==> src/rtl/uart_cmd_frame_assembler.sv <==
// Packs UART receive bytes into DATA_WIDTH-bit command words for the SRC command FIFO.
// It discards partial frames on inter-byte timeout or RX error, and drops complete frames when the FIFO is full.
module uart_cmd_frame_assembler #(
    parameter int DATA_WIDTH     = 40,
    parameter int TIMEOUT_CYCLES = 50000,
    parameter int CNT_WIDTH      = 8
) (
    input  logic                  clk_i,
    input  logic                  rst_i,
    input  logic [7:0]            rxByte_i,
    input  logic                  rxValid_i,
    input  logic                  rxError_i,
    input  logic                  fifoFull_i,
    output logic                  fifoWriteEnable_o,
    output logic [DATA_WIDTH-1:0] fifoWriteData_o,
    output logic                  frameDropped_o,
    output logic                  frameAborted_o,
    output logic [CNT_WIDTH-1:0]  dropCount_o,
    output logic                  diagValid_o
);

    localparam int NBYTES = DATA_WIDTH / 8;
    localparam int IDX_W  = (NBYTES > 1) ? $clog2(NBYTES) : 1;
    localparam int TO_W   = $clog2(TIMEOUT_CYCLES);

    typedef enum logic {
        IDLE,
        COLLECT
    } state_t;

    state_t                state_q;
    logic [IDX_W-1:0]      byteIdx_q;
    logic [TO_W-1:0]       timeoutCnt_q;
    logic [DATA_WIDTH-1:0] shiftReg_q;
    logic                  writeEnable_q;
    logic [DATA_WIDTH-1:0] writeData_q;
    logic                  dropped_q;
    logic                  aborted_q;
    logic [CNT_WIDTH-1:0]  dropCount_q;
    logic                  diagValid_q;

    logic [DATA_WIDTH-1:0] word_d;
    logic [CNT_WIDTH-1:0]  dropCount_d;
    logic                  lastByte;
    logic                  timeoutHit;

    // Slot the incoming byte into its position; byte 0 lands in the top byte of the word.
    always_comb begin
        word_d = shiftReg_q;
        for (int b = 0; b < NBYTES; b++) begin
            if (IDX_W'(b) == byteIdx_q) begin
                word_d[DATA_WIDTH-1-8*b -: 8] = rxByte_i;
            end
        end
        lastByte    = (byteIdx_q == IDX_W'(NBYTES - 1));
        timeoutHit  = (timeoutCnt_q == TO_W'(TIMEOUT_CYCLES - 1));
        dropCount_d = (dropCount_q == '1) ? dropCount_q : dropCount_q + 1'b1;
    end

    // Priority is error over valid, and valid over timeout; byte index and shift register are zero in IDLE.
    always_ff @(posedge clk_i or posedge rst_i) begin
        if (rst_i) begin
            state_q       <= IDLE;
            byteIdx_q     <= '0;
            timeoutCnt_q  <= '0;
            shiftReg_q    <= '0;
            writeEnable_q <= 1'b0;
            writeData_q   <= '0;
            dropped_q     <= 1'b0;
            aborted_q     <= 1'b0;
            dropCount_q   <= '0;
            diagValid_q   <= 1'b0;
        end else begin
            writeEnable_q <= 1'b0;
            diagValid_q   <= 1'b0;
            dropped_q     <= 1'b0;
            aborted_q     <= 1'b0;
            if (rxError_i) begin
                if (state_q == COLLECT) begin
                    aborted_q   <= 1'b1;
                    dropCount_q <= dropCount_d;
                end
                state_q      <= IDLE;
                byteIdx_q    <= '0;
                timeoutCnt_q <= '0;
                shiftReg_q   <= '0;
            end else if (rxValid_i) begin
                timeoutCnt_q <= '0;
                if (lastByte) begin
                    state_q    <= IDLE;
                    byteIdx_q  <= '0;
                    shiftReg_q <= '0;
                    if (!fifoFull_i) begin
                        writeEnable_q <= 1'b1;
                        diagValid_q   <= 1'b1;
                        writeData_q   <= word_d;
                    end else begin
                        dropped_q   <= 1'b1;
                        dropCount_q <= dropCount_d;
                    end
                end else begin
                    state_q    <= COLLECT;
                    byteIdx_q  <= byteIdx_q + 1'b1;
                    shiftReg_q <= word_d;
                end
            end else if (state_q == COLLECT) begin
                if (timeoutHit) begin
                    aborted_q    <= 1'b1;
                    dropCount_q  <= dropCount_d;
                    state_q      <= IDLE;
                    byteIdx_q    <= '0;
                    timeoutCnt_q <= '0;
                    shiftReg_q   <= '0;
                end else begin
                    timeoutCnt_q <= timeoutCnt_q + 1'b1;
                end
            end
        end
    end

    assign fifoWriteEnable_o = writeEnable_q;
    assign fifoWriteData_o   = writeData_q;
    assign frameDropped_o    = dropped_q;
    assign frameAborted_o    = aborted_q;
    assign dropCount_o       = dropCount_q;
    assign diagValid_o       = diagValid_q;

endmodule

==> config.mk <==
export PLATFORM = ihp-sg13g2
export DESIGN_NAME = uart_cmd_frame_assembler
export DESIGN_NICKNAME = d
export VERILOG_FILES = /design/src/rtl/uart_cmd_frame_assembler.sv
export SDC_FILE = /design/constraint.sdc
export NUM_CORES = 1
export LEC_CHECK = 0
export BUFFER_PORTS_ARGS = -buffer_cell sg13g2_buf_4
export CORE_MARGIN = 17
export CORE_UTILIZATION = 40
export CTS_BUF_LIST = sg13g2_buf_8
export CTS_CLUSTER_DIAMETER = 80
export DETAILED_ROUTE_END_ITERATION = 7
export PLACE_DENSITY = 0.65
export SLEW_MARGIN = 20
export SYNTH_ARGS = -nofsm -noshare
export SYNTH_HDL_FRONTEND = slang
export SYNTH_SLANG_ARGS = --single-unit
==> constraint.sdc <==
create_clock -name clk_i -period 4 [get_ports clk_i]
set_clock_uncertainty 0.05 [all_clocks]
set_input_delay 0.6 -clock clk_i [delete_from_list [all_inputs] [get_ports clk_i]]
set_output_delay 0.6 -clock clk_i [all_outputs]
set_load 0.01 [all_outputs]
[Word-level counts from Yosys, hierarchy flattened]
Cells that the tools add are included.
Word-level totals
  input port bits: 13
  output and inout port bits: 52
  logic and storage cells: 76
  bits in registers: 111
Cells by class
  add/subtract/negate cells: 3
  bitwise gates (word level): 2
  reduce and logical (&&, ||, !) cells: 7
  muxes and demuxes: 45
  equality and inequality tests: 10
Operators by type and width (number)
  $mux 40: 5
  $mux 8: 13
  $mux 16: 4
  $mux 1: 18
  $add 16x1->16 const B: 1
  $eq 16x16->1 const B: 1
  $mux 3: 5
  $add 8x1->8 const B: 1
  $eq 8x8->1 const B: 1
  $eq 2x3->1 const A: 2
  $ne 3x1->1 const B: 2
  $reduce_bool 3->1: 2
  $reduce_and 5->1: 1
  $reduce_and 4->1: 1
  $add 3x1->3 const B: 1
  $eq 1x3->1 const A: 1
  $eq 3x3->1 const A: 1
  $eq 3x3->1 const B: 1
  $logic_not 3->1: 1
  $ne 2x1->1 const B: 1
  $not 1->1: 2
  $reduce_and 2->1: 1
  $reduce_bool 2->1: 1

[Depth between registers and ports, before layout]
Gate-level depths: netlist of run 1.
  depth after elaboration: 6
  mapped depth: 9
  depth with buffers taken out: 5

[Worst setup path after synthesis of run 1]
No wires, ideal clock.
  kind: input to register
  from: input port rxValid_i
  to: register dropCount_q[3], in the netlist dropCount_o[3]
  slack: 2483 ps
  cell stages on the path: 6
  setup time: 123 ps
  data arrival time: 1343 ps
  path buffers: 1
  path through: buf_8 nor2b_2 nand4_1 a21oi_2 nand4_1 xnor2_1
Between the ends
  cells in the longest elaborated chain, start to end: 2
  elaborated cells between the ends (all ways): 7
  classes of those cells: eq/ne: 2; mux: 2; reduce/logical: 3
RTL lines
  from (decl): line 11  | input logic rxValid_i,
  $ne 3x1->1 (no source line), or another cell as far along
  $reduce_and 5->1 (no source line) / $mux 8 (equally long branches)
  to (signal assigned): line 81  | dropCount_q <= dropCount_d;
  to (signal assigned): line 99  | dropCount_q <= dropCount_d;
  to (signal assigned): line 109  | dropCount_q <= dropCount_d;
  to (decl): line 39  | logic [CNT_WIDTH-1:0] dropCount_q;
Parallel ways exist; a longest one is shown, timed or not.
A chain may end at the register's enable or synchronous reset.

[Final worst setup path of run 1]
  from: input port rxError_i
  to: register writeData_q[0], in the netlist fifoWriteData_o[0]
Between the ends
  cells in the longest elaborated chain, start to end: 2
RTL lines
  from (decl): line 12  | input logic rxError_i,
  $not 1->1 (no source line)
  $reduce_and 4->1 (no source line)
  to (signal assigned): line 96  | writeData_q <= word_d;
  to (decl): line 36  | logic [DATA_WIDTH-1:0] writeData_q;
No other way between the ends.

==> results.tsv, run 1 <==
stage	metric	value	unit
detailed_routing	# DRC	0	
global_route	vias in the first global route	3815	
clock_tree	H-tree depth	4	
detailed_routing	WL Metal2	8.412	mm
die	Starting Density	0.4074	
sta	Max Freq	510.5	MHz
worst_setup_path	Critical Path Fanout Max	7	
worst_setup_path	Req. time, crit path	4060	ps
detailed_routing	First-pass DRT Iterations	4	
global_route	global-route wire length before repair	24.75	mm
clock_tree	Hold-fix buffers, CTS	0	
detailed_routing	Detail Route Antenna Nets	0	
pwr	Pleak	803.0	nW
global_route	largest net degree at the start of global routing	17	
final_layout	Final #Nets	605	
detailed_routing	Routed Wire Length	15.54	mm
flow_run	max_cap viols	0	
global_route	initial antenna violation count	0	
die	Ports	65	
global_route	gr usage total	0.06334	
clock_tree	CTS buffer count	17	
global_route	grt total ovfl	0	
final_layout	Area Growth Syn to Fin	13.01	%
clock_tree	clock transition at the registers of the reported paths	30	ps
synthesis	Syn Std Cell Area	8965	sq um
pwr	Clock power frac	0.222	
pwr	switch share	0.1829	
pwr	VDD IR max	1.542	mV
final_layout	share of cells above drive strength 1	0.1669	
die	die span in y	183.7	microns
die	die width	183.7	microns
placement	IO buf count	64	
sta	Final Critical Period	1959	ps
worst_setup_path	CP startpoint kind	input port	
pwr	PwrDens	252.6	nW/um^2
sta	Final period util	0.4897	
die	Rows	39	
pwr	Gate power share	0.135	
worst_setup_path	WP data arrival	2020	ps
clock_tree	root buffer cell	buf_8	
final_layout	fill count	1273	
detailed_routing	routed wire length on Metal4	131	microns
sta	Final Hold Vio Count	0	
detailed_routing	Initial DRC Count	216	
detailed_routing	WL/cell	25.95	microns
detailed_routing	Vias	3662	
synthesis	register area share after synthesis	0.5628	
detailed_routing	Metal3 routed WL	6.998	mm
hold_path	Hold Crit Class	reg2reg	
clock_tree	Clock Latency Late Sink	230	ps
outcome	outcome	finished, violations left	
pwr	P_sw	0.4681	mW
sta	final setup fails	0	
clock_tree	Setup Fix Bufs, Post-CTS	0	
die	Core Area	22010	sq um
pwr	total chip power	2.559	mW
synthesis	Top FF cell, synth	dfrbpq_1	
sta	Pins Over Slew Limit	0	
final_layout	design area	10130	sq um
synthesis	Netlist cell types	35	
outcome	failing checks	fanout limit	
synthesis	Ys Warns	1	
sta	setup TNS	0	ps
clock_tree	Sinks on Clock Net	103	
sta	RSZ-0062 raised after global routing	no	
clock_tree	CTS tree	built	
placement	GPL Wtd Cong	0.5092	
sta	relative slew slack	0.8230	
die	Tap Count	0	
die	die area	33750	sq um
synthesis	syn_area_per_cell	17.37	sq um
clock_tree	Bufs on Longest Clock Path	2	
worst_setup_path	WS Path Type	in2reg	
detailed_routing	vias per inst	6.114	
synthesis	Mapped Cells	516	
synthesis	FF+latch count, synth	103	
clock_tree	quantity of gates resized following cts	0	
pwr	sequential power share	0.644	
placement	Post-DP HPWL	11.75	mm
sta	Slew @ Worst Pin	443.9	ps
sta	max-fanout violation count	1	
pwr	Pint	2.090	mW
final_layout	ANT cells	0	
placement	Placed Area	9682	sq um
synthesis	syn_nets	529	
worst_setup_path	CP Capture Type	register	
==> flip-flops by register name, indices dropped and copies added (netlist names) <==
name	cells
byteIdx_q	3
diagValid_o	1
dropCount_o	8
fifoWriteData_o	40
frameAborted_o	1
frameDropped_o	1
shiftReg_q	32
state_q	1
timeoutCnt_q	16
==> per-stage QoR <==
step             util  cells  hold slack (ps)  setup slack [ps]
5_1_grt        0.4604    599            255.7              1908
4_1_cts        0.4604    599            247.1              2049
3_5_place_dp   0.4399    573            235.4              1794
6_report       0.4604    599            248.1              2041
2_1_floorplan       -    516            219.1              1370
3_3_place_gp   0.4399    573            230.9              1911
==> final timing paths <==
check                           startpoint                  end  slack [ps]  cells past startpoint
max                              rxError_i   fifoWriteData_o[0]        2040                      7
min                         shiftReg_q[34]  fifoWriteData_o[34]         250                      2
max reg2reg                timeoutCnt_q[1]       shiftReg_q[18]        2090                      5
min reg2reg                 shiftReg_q[34]  fifoWriteData_o[34]         250                      2
max in group asynchronous            rst_i   fifoWriteData_o[3]        2360                      6
min in group asynchronous            rst_i      timeoutCnt_q[8]         630                      2
==> logic make-up (layout without fill, tap and decap cells) <==
kind of cell / count (synthesis) / count (layout) / synth area share
flops: 103 / 103 / 0.5628
compound gates: 111 / 111 / 0.1202
xor+xnor: 18 / 18 / 0.02914
mux: 10 / 10 / 0.02024
buf+inv: 85 / 168 / 0.07873
simple gates: 189 / 189 / 0.1888
==> area by class of cell <==
cell class,count,area [sq um],area share
Sequential cell,103,5046,0.4980
Multi-Input combinational cell,328,3213,0.3172
Timing Repair Buffer,101,1198,0.1182
Clock buffer,17,401.0,0.03958
Inverter,41,225.0,0.02221
Clock inverter,9,48.99,0.004835
==> per-layer routing <==
metal,vias up,share of wire,track usage
Metal5,-,0,0
Metal4,0,0.0084,0
Metal3,33,0.45,0.1021
Metal2,1693,0.54,0.1572
Metal1,1936,-,-
==> cells in the mapped netlist, types with 3 or more instances <==
| cell type | count | area (sq um) |
|---|---|---|
| dfrbpq_1 | 103 | 5046 |
| nor2_1 | 57 | 413.7 |
| a21oi_1 | 55 | 499.0 |
| inv_1 | 40 | 217.7 |
| nand2_1 | 39 | 283.0 |
| o21ai_1 | 38 | 344.7 |
| and2_1 | 29 | 263.1 |
| nand4_1 | 22 | 239.5 |
| buf_1 | 16 | 116.1 |
| buf_2 | 16 | 145.2 |
| a21o_1 | 11 | 139.7 |
| nand3_1 | 11 | 99.79 |
| mux2_1 | 10 | 181.4 |
| xnor2_1 | 9 | 130.6 |
| xor2_1 | 9 | 130.6 |
| buf_4 | 7 | 101.6 |
| nand2b_1 | 7 | 63.50 |
| buf_8 | 5 | 117.9 |
| nor4_2 | 4 | 87.09 |
| a21oi_2 | 3 | 43.55 |
| nor2_2 | 3 | 32.66 |
| or2_1 | 3 | 27.22 |
==> worst max-delay path, stage by stage <==
cell and delay [ps]:
buf_4 70, nand2b_1 240, nor4_2 320, buf_1 230, buf_1 170, buf_1 180
mux2_1 200
==> power by group through the flow <==
stage	combinational (mW)	sequential [mW]	clock [mW]
finish	0.345	1.65	0.567
global route	0.380	1.66	0.607
CTS	0.354	1.65	0.577
detailed placement	0.353	1.66	0
global placement	0.346	1.66	0
floorplan	0.136	1.67	0
==> cells in the final DEF, fill, tap and decap left out, drive strengths merged <==
master  count
nor2       60
and4        2
dfrbpq    103
mux2       10
a21o       12
o21ai      38
a21oi      58
or2         3
nand2      39
nor2b       3
xnor2       9
nand2b      9
nor4        4
buf       118
or4         1
and3        1
a22oi       2
nand3      11
nand4      22
and2       29
a221oi      1
xor2        9
nand3b      1
nor3        4
inv        50
No activity file was read; power rests on OpenSTA's default activity.
==> run 2, diff against run 1 <==
ABC_AREA = 1   (was not set)
PLACE_DENSITY = 0.67   (was 0.65)
clock period = 1.6 ns   (was 4 ns; I/O delays follow)
==> run 2 against run 1 <==
Effect of this change:
- the flow still finishes with violations (fanout limit)
- global-route usage grew 0.48 points
- count of clock-buffer cells in the layout is the same
- die area grew 0.61%
- first-iteration DRC count grew 4.2%
- cell count grew 9.8%
- synthesized cell count grew 4.3%
- sequential share of layout area grew 1.4 points
- sequential power grew to 3.0 times the previous value
- critical path depth grew 1
- non-clock buffer count grew 29
- via count grew 10%
- power grew to 3.1 times the previous value
- critical endpoint is now shiftReg_q[18]
- largest power group unchanged
- highest routed layer unchanged
==> results.tsv, run 2 <==
stage	metric	value	unit
outcome	failing checks	fanout limit	
synthesis	Mapped Cells	538	
synthesis	Top FF cell, synth	dfrbpq_1	
worst_setup_path	Critical Path Fanout Max	8	
final_layout	fill count	1287	
clock_tree	quantity of gates resized following cts	0	
synthesis	cell taking the most area after synthesis	dfrbpq_1	
die	die span in y	184.3	microns
worst_setup_path	reg-to-reg setup timing slack	210	ps
clock_tree	Clock Latency Late Sink	240	ps
clock_tree	CTS tree	built	
detailed_routing	vias per inst	6.123	
clock_tree	Setup Fix Bufs, Post-CTS	0	
die	Tap Count	0	
global_route	gr usage total	0.06817	
worst_setup_path	CP Capture Type	register	
detailed_routing	Vias	4029	
synthesis	Syn Std Cell Area	9032	sq um
pwr	total chip power	8.040	mW
final_layout	Area Growth Syn to Fin	17.68	%
placement	GPL Wtd Cong	0.4850	
die	Starting Density	0.4091	
sta	Max Freq	717.3	MHz
clock_tree	Bufs on Longest Clock Path	2	
pwr	switch share	0.2134	
worst_setup_path	Largest stage delay, worst path	250	ps
sta	Final period util	0.8713	
pwr	Clock power frac	0.175	
global_route	largest net degree at the start of global routing	17	
die	Ports	65	
sta	RSZ-0062 raised after global routing	no	
detailed_routing	First-pass DRT Iterations	4	
pwr	PwrDens	756.4	nW/um^2
hold_path	hold depth	2	
sta	setup TNS	0	ps
hold_path	Hold Path End	frameDropped_o	
die	die area	33950	sq um
detailed_routing	WL/cell	24.83	microns
detailed_routing	Routed Wire Length	16.34	mm
detailed_routing	Initial DRC Count	225	
hold_path	hold path start	fifoFull_i	
synthesis	Netlist cell types	28	
pwr	sequential power share	0.621	
final_layout	ANT cells	0	
final_layout	share of cells above drive strength 1	0.1611	
synthesis	syn_nets	551	
final_layout	commonest non-fill, non-tap cell in the layout	dfrbpq_1	
placement	Inst Count DP	640	
worst_setup_path	Worst R2R End	shiftReg_q[18]	
pwr	P_sw	1.716	mW
pwr	Gate power share	0.204	
synthesis	syn_area_per_cell	16.79	sq um
final_layout	Final #Nets	672	
sta	Slew @ Worst Pin	283.7	ps
synthesis	FF+latch count, synth	111	
synthesis	share of Yosys cell area claimed by the top area cell type	0.6020	
final_layout	commonest cells after routing, fill and taps aside	dfrbpq_1 (111), nor2_1 (87), a21oi_1 (74)	
synthesis	Ys Warns	1	
die	die width	184.3	microns
worst_setup_path	WS Path Type	reg2reg	
pwr	Pint	6.323	mW
pwr	VDD IR max	10.82	mV
clock_tree	Sinks on Clock Net	111	
global_route	initial antenna violation count	0	
die	Rows	39	
clock_tree	H-tree depth	4	
final_layout	Final Core Density	0.4814	
clock_tree	CTS buffer count	17	
hold_path	Hold Crit Class	in2reg	
die	Core Area	22080	sq um
worst_setup_path	crit-path cells	nor2_2 > nand2_1 > buf_1 > inv_1 > nor2_2 > inv_1 > buf_1 > o21ai_1	
global_route	grt total ovfl	0	
outcome	outcome	finished, violations left	
worst_setup_path	FF-to-FF Start	byteIdx_q[0]	
global_route	vias in the first global route	4130	
placement	Post-DP HPWL	12.65	mm
worst_setup_path	reg2reg path depth	8	
sta	Pins Over Slew Limit	0	
worst_setup_path	CP max-delay cell	dfrbpq_1	
synthesis	commonest cells in the netlist	dfrbpq_1 (111), nor2_1 (87), a21oi_1 (74)	
synthesis	Area contributors post-synth	dfrbpq_1 (60%), a21oi_1 (7.4%), nor2_1 (7.0%)	
final_layout	Cell Count, Final, Fillers Out	658	
worst_setup_path	Req. time, crit path	1640	ps
final_layout	register area	5438	sq um
detailed_routing	# DRC	0	
sta	relative slew slack	0.8868	
worst_setup_path	CP startpoint kind	register	
clock_tree	clock transition at the registers of the reported paths	30	ps
pwr	Pleak	776.9	nW
sta	Final Hold Vio Count	0	
synthesis	register area share after synthesis	0.6020	
worst_setup_path	WP data arrival	1440	ps
sta	max-fanout violation count	1	
global_route	global-route wire length before repair	26.37	mm
placement	IO buf count	64	
clock_tree	root buffer cell	buf_8	
synthesis	count leader, synth	dfrbpq_1	
sta	final setup fails	0	
sta	Final Critical Period	1394	ps
flow_run	max_cap viols	0	
detailed_routing	Detail Route Antenna Nets	0	
final_layout	multi-input logic area	3039	sq um
clock_tree	Hold-fix buffers, CTS	0	
## run 2: cell types whose count changed in the layout (fill, tap and decap cells not counted), sizes merged, moves of 8 or more
| cell | delta |
|---|---|
| nor2 | +31 |
| mux2 | -10 |
| and2 | -28 |
| nand4 | -17 |
| dfrbpq | +8 |
| a21o | -12 |
| nand2 | +38 |
| a21oi | +17 |
| buf | +29 |
| o21ai | +23 |
## run 2: critical path: cells and delay by family (launching register included)
| kind | cells | cell delay, ps |
|---|---|---|
| AO/OA/AOI/OAI | 1 | 140 |
| buffers and inverters | 4 | 570 |
| flip-flops | 1 | 250 |
| AND/OR/NAND/NOR | 3 | 250 |
## run 2: cell families after synthesis
logic type / count (synthesis) / share of synthesized area
AO/OA/AOI/OAI: 137 / 0.1388
XOR/XNOR: 8 / 0.01286
flip-flops: 111 / 0.6020
buffers and inverters: 73 / 0.06147
AND/OR/NAND/NOR: 209 / 0.1848
## run 2: worst max path at each step
stage	startpoint	end	slack, ps	cells past startpoint
floorplan	rst_i	byteIdx_q[0]	130	1
global placement	rxValid_i	fifoWriteData_o[3]	190	12
detailed placement	rxValid_i	fifoWriteData_o[3]	110	12
CTS	timeoutCnt_q[0]	shiftReg_q[11]	220	9
global route	byteIdx_q[0]	shiftReg_q[18]	90	8
finish	byteIdx_q[0]	shiftReg_q[18]	210	8
## run 2: layout make-up
| cell class | count | area share |
|---|---|---|
| sequential | 111 | 0.5116 |
| multi-input combinational | 354 | 0.2859 |
| timing repair buffer | 130 | 0.1407 |
| clock buffer | 17 | 0.03773 |
| inverter | 45 | 0.02356 |
| clock inverter | 1 | 0.0005121 |
## run 2: metrics by stage
stage / hold WS, ps / area (sq um) / worst slack, ps
3_3_place_gp: 217.6 / 10220 / 189.9
5_1_grt: 113.1 / 10630 / 87.47
2_1_floorplan: 204.5 / 9034 / 129.8
4_1_cts: 120.0 / 10630 / 215.6
3_5_place_dp: 218.2 / 10220 / 105.2
6_report: 136.2 / 10630 / 205.9
## run 2: metal layers
metal / track usage / wire, microns
Metal4: 0 / 210
Metal2: 0.1761 / 9003
Metal3: 0.1045 / 7122
Metal5: 0 / 0
## run 2: power groups by stage
stage / Sequential, mW / Combinational [mW] / Clock, mW
after floorplan: 5.06 / 0.694 / 0
after global placement: 5.02 / 1.64 / 0
after detailed placement: 5.04 / 1.67 / 0
after CTS: 5.00 / 1.68 / 1.45
after global routing: 5.05 / 1.85 / 1.54
final: 4.99 / 1.64 / 1.41
